File: src/rtl/secded_decoder_pipe.sv
// Two-stage SECDED (extended Hamming) decoder with valid/ready flow control.
// Define SECDED_DECODER_PIPE_ERR_CNT_EN to add cnt_clr/sec_cnt/ded_cnt error counters.
module secded_decoder_pipe #(
    parameter int unsigned DATA_W  = 64,
    parameter int unsigned CHECK_W = 8,
    parameter int unsigned CNT_W   = 16
) (
    input  logic                      clk,
    input  logic                      rst,
    input  logic                      in_valid,
    output logic                      in_ready,
    input  logic [DATA_W+CHECK_W-1:0] in_data,
    output logic                      out_valid,
    input  logic                      out_ready,
    output logic [DATA_W-1:0]         out_data,
    output logic                      out_single,
    output logic                      out_double,
    output logic [CHECK_W-1:0]        out_syndrome
`ifdef SECDED_DECODER_PIPE_ERR_CNT_EN
    ,
    input  logic                      cnt_clr,
    output logic [CNT_W-1:0]          sec_cnt,
    output logic [CNT_W-1:0]          ded_cnt
`endif
);
    localparam int unsigned H_W  = CHECK_W - 1;
    localparam int unsigned NPOS = 1 << H_W;

    typedef logic [H_W-1:0]    pos_t;
    typedef pos_t [DATA_W-1:0] pos_tab_t;

    // Hamming position of each data bit: ascending non-power-of-two positions from 3.
    function automatic pos_tab_t build_pos_tab();
        pos_tab_t    tab;
        int unsigned idx;
        tab = '0;
        idx = 0;
        for (int unsigned p = 3; p < NPOS; p++) begin
            if ((p & (p - 1)) != 0 && idx < DATA_W) begin
                tab[idx] = pos_t'(p);
                idx++;
            end
        end
        return tab;
    endfunction

    localparam pos_tab_t POS = build_pos_tab();

    logic               s1_valid_q;
    logic [DATA_W-1:0]  s1_data_q;
    pos_t               s1_syn_q, s1_syn_d;
    logic               s1_par_q, s1_par_d;

    logic               s2_valid_q;
    logic [DATA_W-1:0]  s2_data_q, s2_data_d;
    logic               s2_single_q, s2_single_d;
    logic               s2_double_q, s2_double_d;
    logic [CHECK_W-1:0] s2_syn_q;

    logic               s2_take;
    logic               s1_open;

    assign s2_take  = !s2_valid_q || out_ready;
    assign s1_open  = !s1_valid_q || s2_take;
    assign in_ready = !rst && s1_open;

    always_comb begin
        pos_t calc;
        calc = '0;
        for (int unsigned i = 0; i < H_W; i++) begin
            for (int unsigned j = 0; j < DATA_W; j++) begin
                if (POS[j][i]) calc[i] = calc[i] ^ in_data[j];
            end
        end
        s1_syn_d = calc ^ in_data[DATA_W +: H_W];
        s1_par_d = ^in_data;
    end

    // Any syndrome up to the last data position is a real position; powers of two are check bits.
    always_comb begin
        logic valid_pos;
        valid_pos   = ((s1_syn_q & (s1_syn_q - pos_t'(1))) == '0) ||
                      (s1_syn_q <= POS[DATA_W-1]);
        s2_single_d = s1_par_q && valid_pos;
        s2_double_d = (s1_par_q && !valid_pos) || (!s1_par_q && (s1_syn_q != '0));
        s2_data_d   = s1_data_q;
        for (int unsigned j = 0; j < DATA_W; j++) begin
            if (s2_single_d && (s1_syn_q == POS[j])) s2_data_d[j] = ~s1_data_q[j];
        end
    end

    always_ff @(posedge clk) begin
        if (rst) begin
            s1_valid_q  <= 1'b0;
            s1_data_q   <= '0;
            s1_syn_q    <= '0;
            s1_par_q    <= 1'b0;
            s2_valid_q  <= 1'b0;
            s2_data_q   <= '0;
            s2_single_q <= 1'b0;
            s2_double_q <= 1'b0;
            s2_syn_q    <= '0;
        end else begin
            if (s1_open) begin
                s1_valid_q <= in_valid;
                if (in_valid) begin
                    s1_data_q <= in_data[DATA_W-1:0];
                    s1_syn_q  <= s1_syn_d;
                    s1_par_q  <= s1_par_d;
                end
            end
            if (s2_take) begin
                s2_valid_q <= s1_valid_q;
                if (s1_valid_q) begin
                    s2_data_q   <= s2_data_d;
                    s2_single_q <= s2_single_d;
                    s2_double_q <= s2_double_d;
                    s2_syn_q    <= {s1_par_q, s1_syn_q};
                end
            end
        end
    end

    assign out_valid    = s2_valid_q;
    assign out_data     = s2_data_q;
    assign out_single   = s2_single_q;
    assign out_double   = s2_double_q;
    assign out_syndrome = s2_syn_q;

`ifdef SECDED_DECODER_PIPE_ERR_CNT_EN
    typedef logic [CNT_W-1:0] cnt_t;

    cnt_t sec_cnt_q, sec_cnt_d;
    cnt_t ded_cnt_q, ded_cnt_d;
    logic out_fire;

    always_comb begin
        out_fire  = s2_valid_q && out_ready;
        sec_cnt_d = sec_cnt_q;
        ded_cnt_d = ded_cnt_q;
        if (cnt_clr) begin
            sec_cnt_d = '0;
            ded_cnt_d = '0;
        end else begin
            if (out_fire && s2_single_q && (sec_cnt_q != '1)) sec_cnt_d = sec_cnt_q + cnt_t'(1);
            if (out_fire && s2_double_q && (ded_cnt_q != '1)) ded_cnt_d = ded_cnt_q + cnt_t'(1);
        end
    end

    always_ff @(posedge clk) begin
        if (rst) begin
            sec_cnt_q <= '0;
            ded_cnt_q <= '0;
        end else begin
            sec_cnt_q <= sec_cnt_d;
            ded_cnt_q <= ded_cnt_d;
        end
    end

    assign sec_cnt = sec_cnt_q;
    assign ded_cnt = ded_cnt_q;
`endif

endmodule

File: config.mk
export PLATFORM = ihp-sg13g2
export DESIGN_NAME = secded_decoder_pipe
export DESIGN_NICKNAME = d
export VERILOG_FILES = /design/src/rtl/secded_decoder_pipe.sv
export SDC_FILE = /design/constraint.sdc
export NUM_CORES = 1
export LEC_CHECK = 0
export ABC_AREA = 0
export BUFFER_PORTS_ARGS = -buffer_cell sg13g2_buf_2
export CAP_MARGIN = 40
export CORE_MARGIN = 20
export CORE_UTILIZATION = 50
export DETAILED_ROUTE_END_ITERATION = 6
export MAX_ROUTING_LAYER = Metal4
export PLACE_DENSITY = 0.76
export SYNTH_ARGS = -nofsm -noshare
export SYNTH_HDL_FRONTEND = slang
export SYNTH_SLANG_ARGS = --single-unit
File: constraint.sdc
create_clock -name clk -period 2.2 [get_ports clk]
set_clock_uncertainty 0.2 [all_clocks]
set_input_delay 0.44 -clock clk [delete_from_list [all_inputs] [get_ports clk]]
set_output_delay 0.44 -clock clk [all_outputs]
set_load 0.05 [all_outputs]
# --- Word level (Yosys, flattened, before mapping) ---
# Index checks and enable logic that the tools add are counted.
word_totals:
  reg_bits: 148
  input_bits: 76
  word_cells: 485
classes:
  addsub: 1
  n_lt_le_gt_ge: 1
  eq_ne: 64
  mux: 64
  bitwise: 264
  n_reduce_logical: 82
ops:
  columns: ["cell", "n"]
  rows:
  - ["7-bit by 6-bit == test with 1-bit output (second input constant)", 31]
  - ["1-bit bitwise XOR", 198]
  - ["7-bit by 5-bit == test with 1-bit output (second input constant)", 15]
  - ["72-bit XOR reduction", 1]
  - ["1-bit logical AND", 68]
  - ["1-bit 2-to-1 mux", 64]
  - ["1-bit inverter", 64]
  - ["7-bit by 4-bit == test with 1-bit output (second input constant)", 7]
  - ["7-bit == test (second input constant)", 7]
  - ["7-bit by 3-bit == test with 1-bit output (second input constant)", 3]
  - ["7-bit AND", 1]
  - ["7-bit by 2-bit == test with 1-bit output (second input constant)", 1]
  - ["7-bit <= comparator (second input constant)", 1]
  - ["7-bit logical NOT", 1]
  - ["7-bit nonzero test", 1]
  - ["7-bit by 1-bit subtractor with 7-bit output (second input constant)", 1]
  - ["7-bit bitwise XOR", 1]
  - ["1-bit logical NOT", 5]
  - ["1-bit logical OR", 4]
  - ["2-bit AND reduction", 2]

# --- Depth between registers and ports, before layout ---
# Gate-level depths: netlist of run 1.
depth:
  depth_word: 35
  depth_mapped: 9

# --- Least setup slack after synthesis of run 1 ---
# Ideal clock, no wire load.
synth_timing:
  path_type: "input to register"
  from: "in in_data[54]"
  to: "reg s1_par_q"
  setup_time_ns: 0.129
  t_arrival_ns: 1.403
  required_time_ns: 1.871
  slack_ns: 0.468
  stages: 8
  path_buffers: 0
  path_cell_list: "xnor2_1 -> xnor2_1 -> xnor2_1 -> xnor2_1 -> xnor2_1 -> xnor2_1 -> xnor2_1 -> a21oi_1"
synth_via:
  elab_chain_cells: 1
synth_lines:
  columns: ["item", "line_no", "source"]
  rows:
  - ["start, declared", "12", "input logic [DATA_W+CHECK_W-1:0] in_data,"]
  - ["72-bit XOR reduction", "76", "s1_par_d = ^in_data;"]
  - ["end signal, assigned", "109", "s1_par_q <= s1_par_d;"]
  - ["end, declared", "52", "logic s1_par_q, s1_par_d;"]
# No other way between the ends.
# A chain may end at the register's enable or synchronous reset.

# --- Final worst setup path of run 1 ---
layout_timing:
  from: "reg s1_syn_q[4]"
  to: "reg s2_data_q[17], in the netlist out_data[17]"
layout_via:
  elab_chain_cells: 7
  elab_cells_between_ends: 9
layout_lines:
  columns: ["item", "line_no", "source"]
  rows:
  - ["start, declared", "51", "pos_t s1_syn_q, s1_syn_d;"]
  - ["start signal, assigned", "108", "s1_syn_q <= s1_syn_d;"]
  - ["7-bit by 1-bit subtractor with 7-bit output", "82", "valid_pos = ((s1_syn_q & (s1_syn_q - pos_t'(1))) == '0) ||"]
  - ["7-bit AND", "82", null]
  - ["7-bit logical NOT", "82", null]
  - ["1-bit logical OR", "82", null]
  - ["1-bit logical AND", "84", "s2_single_d = s1_par_q && valid_pos;"]
  - ["1-bit logical AND *", "88", "if (s2_single_d && (s1_syn_q == POS[j])) s2_data_d[j] = ~s1_data_q[j];"]
  - ["1-bit 2-to-1 mux *", "88", null]
  - ["end signal, assigned", "115", "s2_data_q <= s2_data_d;"]
  - ["end, declared", "55", "logic [DATA_W-1:0] s2_data_q, s2_data_d;"]
# Mark *: on every way between the ends. The rest lies on a longest branch, timed or not.

==> results of run 1 <==
==> cell usage in the layout, fill, tap and decap left out <==
cell      synthesis  final
nor2_2            2      2
nor2b_1           3      3
buf_2             3    159
nand2_1         177    177
xor2_1           49     49
buf_8             0     35
nand2b_1          4      4
buf_1            64     85
nand4_1           4      4
and3_1            3      3
tiehi             1    148
nor2_1          113    113
xnor2_1         158    158
and2_1            3      3
nor3_2            1      1
nand3_1          30     30
o21ai_1          26     26
nor3_1           49     49
inv_1             6     18
buf_16            0     16
nand2_2           1      1
or2_1             2      2
a21oi_1         105    105
dfrbpq_1        148    148
==> final timing paths <==
check             startpoint              end  slack, ns
min                 in_valid       s1_valid_q       0.06
max reg2reg      s1_syn_q[4]     out_data[17]       0.42
max              s1_syn_q[4]     out_data[17]       0.42
min reg2reg  out_syndrome[1]  out_syndrome[1]       0.10
==> power groups by stage <==
| stage | Sequential [W] | Clock, W | Combinational [W] |
|---|---|---|---|
| 2_1_floorplan | 0.00414 | 0 | 0.000994 |
| 3_3_place_gp | 0.00404 | 0 | 0.00153 |
| 3_5_place_dp | 0.00405 | 0 | 0.00155 |
| 4_1_cts | 0.00402 | 0.00315 | 0.00156 |
| 5_1_grt | 0.00404 | 0.00329 | 0.00171 |
| 6_report | 0.00402 | 0.00313 | 0.00157 |
==> registers in the layout, summed over array words and instances (netlist names) <==
name,count
s1_data_q,64
s1_syn_q,7
s1_par_q,1
s1_valid_q,1
out_syndrome,8
out_valid,1
out_double,1
out_data,64
out_single,1
==> per-layer routing <==
metal / track usage [%] / part of all wire [%] / vias up
Metal3: 16.6 / 46 / 166
Metal2: 24.8 / 51 / 3224
Metal1: - / - / 3806
Metal5: - / 0 / -
Metal4: 0.118 / 3.0 / 0
==> worst max-delay path, cell delays in order, from the launching register on <==
cell	delay [ns]
dfrbpq_1	0.25
or2_1	0.16
a21oi_1	0.38
nand3_1	0.26
xnor2_1	0.20
nor2_1	0.07
nor3_1	0.10
==> logic make-up (layout without fill, tap and decap cells) <==
kind of cell / Yosys count / count (layout) / synth area share, %
other: 1 / 148 / 0.0483
buffers and inverters: 73 / 313 / 3.49
XOR/XNOR: 207 / 207 / 20.0
AO/OA/AOI/OAI: 131 / 131 / 7.90
AND/OR/NAND/NOR: 392 / 392 / 20.4
flip-flops: 148 / 148 / 48.2
==> area by class of cell <==
| type | count | area (sq um) | area share [%] |
|---|---|---|---|
| multi-input cells | 730 | 7250 | 37.6 |
| flip-flops and latches | 148 | 7250 | 37.6 |
| repair buffers | 246 | 2110 | 10.9 |
| clock buffers | 49 | 1500 | 7.80 |
| tie cells | 148 | 1070 | 5.57 |
| clock inverters | 12 | 65.3 | 0.339 |
| inverters | 6 | 32.7 | 0.169 |
==> stage by stage <==
| stage | total power, W | std cells | area (sq um) | hold WS (ns) | utilization [%] |
|---|---|---|---|---|---|
| detailed placement | 0.00560 | 1278 | 17700 | 0.0892 | 60.3 |
| global placement | 0.00558 | 1278 | 17700 | 0.0885 | 60.3 |
| CTS | 0.00873 | 1339 | 19300 | 0.0339 | 65.6 |
| global route | 0.00904 | 1339 | 19300 | 0.0342 | 65.6 |
| floorplan | 0.00513 | 1099 | 16100 | 0.0873 | - |
| finish | 0.00872 | 1339 | 19300 | 0.0560 | 65.6 |
==> impl_metrics.ini, run 1 <==
[run_status]
status = finished, violations left
violations = max-fanout violations

[power]
p_int_w = 0.00666
p_clk_share_pct = 35.9
power_frac_comb_pct = 18.0
p_per_area_nw_per_um2 = 452
sw_frac_of_total_pct = 23.6
ir_drop_v = 0.00552
seqPwrFrac_pct = 46.1
leakage_nw = 740
power_switching_w = 0.00205

[yosys]
yosysMostFrequentCell = nand2_1
synthCells = 952
ys.flop_type = dfrbpq_1
yosysWarnings = 1
synth_top_area_cell = dfrbpq_1
synth_cell_type_count = 22
ys_seq_area_share_pct = 48.2
netlist_area_sq_um = 15000
yosys-top-cells-area = dfrbpq_1 (48%), xnor2_1 (15%), nand2_1 (8.5%)
synth_top_area_share_pct = 48.2
synth-seq-cells = 148
syn_area_per_cell_sq_um = 15.8
synth_common_cells = nand2_1 (177), xnor2_1 (158), dfrbpq_1 (148)

[routing]
wl_metal4_mm = 1.03
ant_nets = 0
num_vias = 7196
wl_mm = 34.2
wl_metal3_mm = 15.7
avgRoutedWirePerCell_microns = 25.5
drc = 0
wl_metal2_mm = 17.4
via_per_inst = 5.37
drtPass1Iterations = 4
drt_iter0_markers = 297

[sta]
fin_crit_sh_pct = 81.0
drv_fanout = 1
fmax_mhz = 561
rsz0062_at_grt = no
layout_setup_ws_ns = 0.418
setup_viol = 0
tns_ns = 0
worstMarginPinSlew_ns = 0.525
min_period_ns = 1.78
final_hold_viol_count = 0
slew_headroom_pct = 79.1
slew_viol_final = 0

[worst_setup_path]
path_class = flop to flop
start_kind = flop
required_ns = 2.23
critPathArrivalTime_ns = 1.81
reg2reg_depth = 6
crit_path_end_kind = flop
path_max_fanout = 8

[grt]
grt_pass1_vias = 7548
track_usage_pct = 14.1
overflow = 0
antenna_found_initial = 0
grt_pass1_wl_mm = 52.0
grt_max_degree = 17

[placement]
dp_slack_ns = 0.146
dp_hpwl_mm = 28.1
globalplace.congestion = 0.733
port_buffers = 151

[cts]
hold_buffers = 0
h-tree-depth = 5
cts.sinks = 148
clockBufferDepth = 3
clkLatencyLatePin_ns = 0.37
clk_pin_slew_worst_paths_ns = 0.02
clockRootBuffer = buf_8
postCtsSetupBuffers = 0
cts_tree = done
cts_made_buffers = 49
cts_resized = 0

[floorplan]
die_x_microns = 213
initial_core_util_pct = 51.2
core_area_sq_um = 29400
die_h_microns = 213
num_rows = 45
io_pins = 152
die_area_sq_um = 45500
nWellTaps = 0

[job]
cap_violations = 0

[cells_and_area]
fillers = 1534
layout-drive-gt1-share_pct = 16.0
syn_to_final_growth_pct = 28.3
nNetsFinal = 1405
antenna_cells = 0

[hold_path]
hold_path.class = primary input to flop
min_path_cells = 3
(Power assumes the default switching activity.)
==> run 2: changes to the inputs <==
--- a/config.mk
+++ b/config.mk
@@ -12,7 +12,7 @@
 export CORE_UTILIZATION = 50
 export DETAILED_ROUTE_END_ITERATION = 6
 export MAX_ROUTING_LAYER = Metal4
-export PLACE_DENSITY = 0.76
+export PLACE_DENSITY = 0.79
 export SYNTH_ARGS = -nofsm -noshare
 export SYNTH_HDL_FRONTEND = slang
 export SYNTH_SLANG_ARGS = --single-unit
==> constraint.sdc (replaced) <==
create_clock -name clk -period 1.48 [get_ports clk]
set_clock_uncertainty 0.2 [all_clocks]
set_input_delay 0.296 -clock clk [delete_from_list [all_inputs] [get_ports clk]]
set_output_delay 0.296 -clock clk [all_outputs]
set_load 0.05 [all_outputs]
==> impl_metrics.ini, run 2 (same netlist as run 1, synthesis figures left out) <==
[floorplan]
num_rows = 45
nWellTaps = 0
die_h_microns = 213
die_area_sq_um = 45500
core_area_sq_um = 29400
io_pins = 152
initial_core_util_pct = 51.2
die_x_microns = 213

[routing]
highest_layer = Metal4
avgRoutedWirePerCell_microns = 26.1
via_per_inst = 5.45
wl_metal2_mm = 20.0
ant_nets = 0
drc = 0
wl_mm = 40.3
wl_metal3_mm = 17.2
num_vias = 8410
wl_metal4_mm = 3.05
drtPass1Iterations = 5
drt_iter0_markers = 444

[cells_and_area]
nNetsFinal = 1608
fillers = 1220
layout-drive-gt1-share_pct = 21.3
multi_input_area_sq_um = 7420
ff_latch_area_sq_um = 7260
utilization_pct = 74.8
syn_to_final_growth_pct = 46.3
most-common-layout-cells = buf_2 (191), nand2_1 (168), buf_1 (167), xnor2_1 (158), tiehi (148)
final_common_cell = buf_2
fin_area_sq_um = 22000
antenna_cells = 0

[sta]
fmax_mhz = 640
slew_headroom_pct = 91.5
slew_viol_final = 0
layout_setup_ws_ns = -0.0835
rsz0062_at_grt = yes
setup_viol = 7
drv_fanout = 1
fin_crit_sh_pct = 106
tns_ns = -0.217
min_period_ns = 1.56
final_hold_viol_count = 0
worstMarginPinSlew_ns = 0.214

[hold_path]
hold_path.class = primary input to flop
min_path_cells = 4

[worst_setup_path]
critPathArrivalTime_ns = 1.59
crit_path_end_kind = flop
path_class = primary input to flop
start_kind = primary input
path_max_fanout = 2
reg2reg_depth = 8
required_ns = 1.51

[grt]
grt_pass1_wl_mm = 58.7
antenna_found_initial = 0
track_usage_pct = 15.8
grt_max_degree = 17
grt_pass1_vias = 8427
overflow = 0

[power]
p_per_area_nw_per_um2 = 626
leakage_nw = 649
ir_drop_v = 0.00956

[cts]
cts_tree = done
clockBufferDepth = 3
clk_pin_slew_worst_paths_ns = 0.03
clockRootBuffer = buf_8
cts.sinks = 148
clkLatencyLatePin_ns = 0.38
cts_made_buffers = 49
h-tree-depth = 5

[run_status]
violations = max-fanout violations, negative setup slack
status = finished, violations left

[placement]
port_buffers = 151
globalplace.congestion = 0.727
post_dp_cell_area_sq_um = 19000
dp_slack_ns = -0.241
dp_hpwl_mm = 29.0

[job]
cap_violations = 0
run 2: final timing paths:
check | slack [ns] | from | to
worst max-delay path | -0.08 | in_data[38] | s1_syn_q[5]
worst min-delay path | 0.02 | in_data[5] | s1_data_q[5]
worst max register to register | -0.03 | s1_syn_q[4] | out_data[31]
worst min register to register | 0.10 | out_syndrome[2] | out_syndrome[2]
run 2: power by group:
group	switching [W]	internal, W
clock network	0.00145	0.00323
logic	0.00175	0.00137
registers	0.000153	0.00581
run 2: metrics by stage:
step	total power, W	instances	hold slack (ns)
6_report	0.0138	1542	0.0201
5_1_grt	0.0142	1542	0.0133
4_1_cts	0.0134	1514	0.000948
3_5_place_dp	0.00868	1396	0.0913
3_3_place_gp	0.00863	1395	0.0865
2_1_floorplan	0.00762	1099	0.0873
run 2: routing by layer:
metal	vias to the layer above	GRT usage (%)
Metal3	375	17.7
Metal2	3827	28.2
Metal1	4208	-
Metal4	0	1.11
Metal5	-	-
run 2: repair_timing:
action | in CTS | in global routing
cloned | 0 | 0
setup buffers | 9 | 34
gates resized for setup | 8 | 73
pin swaps | 3 | 69
endpoints found under the hold margin | 48 | 1
endpoints found under the setup margin | 6 | 100
hold buffers | 48 | 1
run 2: final cells by class:
cell class	count	share of cell area [%]
tie	148	4.88
inverter	6	0.148
clock buffer	49	6.84
clock inverter	12	0.297
sequential	148	33.0
multi-input combinational	730	33.7
timing repair buffer	449	21.1
run 2: critical path, stage by stage:
cell and delay [ns]:
buf_16 0.06, xnor2_1 0.17, xnor2_1 0.15, xnor2_1 0.12, xnor2_1 0.15, buf_1 0.11, xor2_1 0.15, xnor2_1 0.15
nor2_1 0.09, nor3_1 0.13
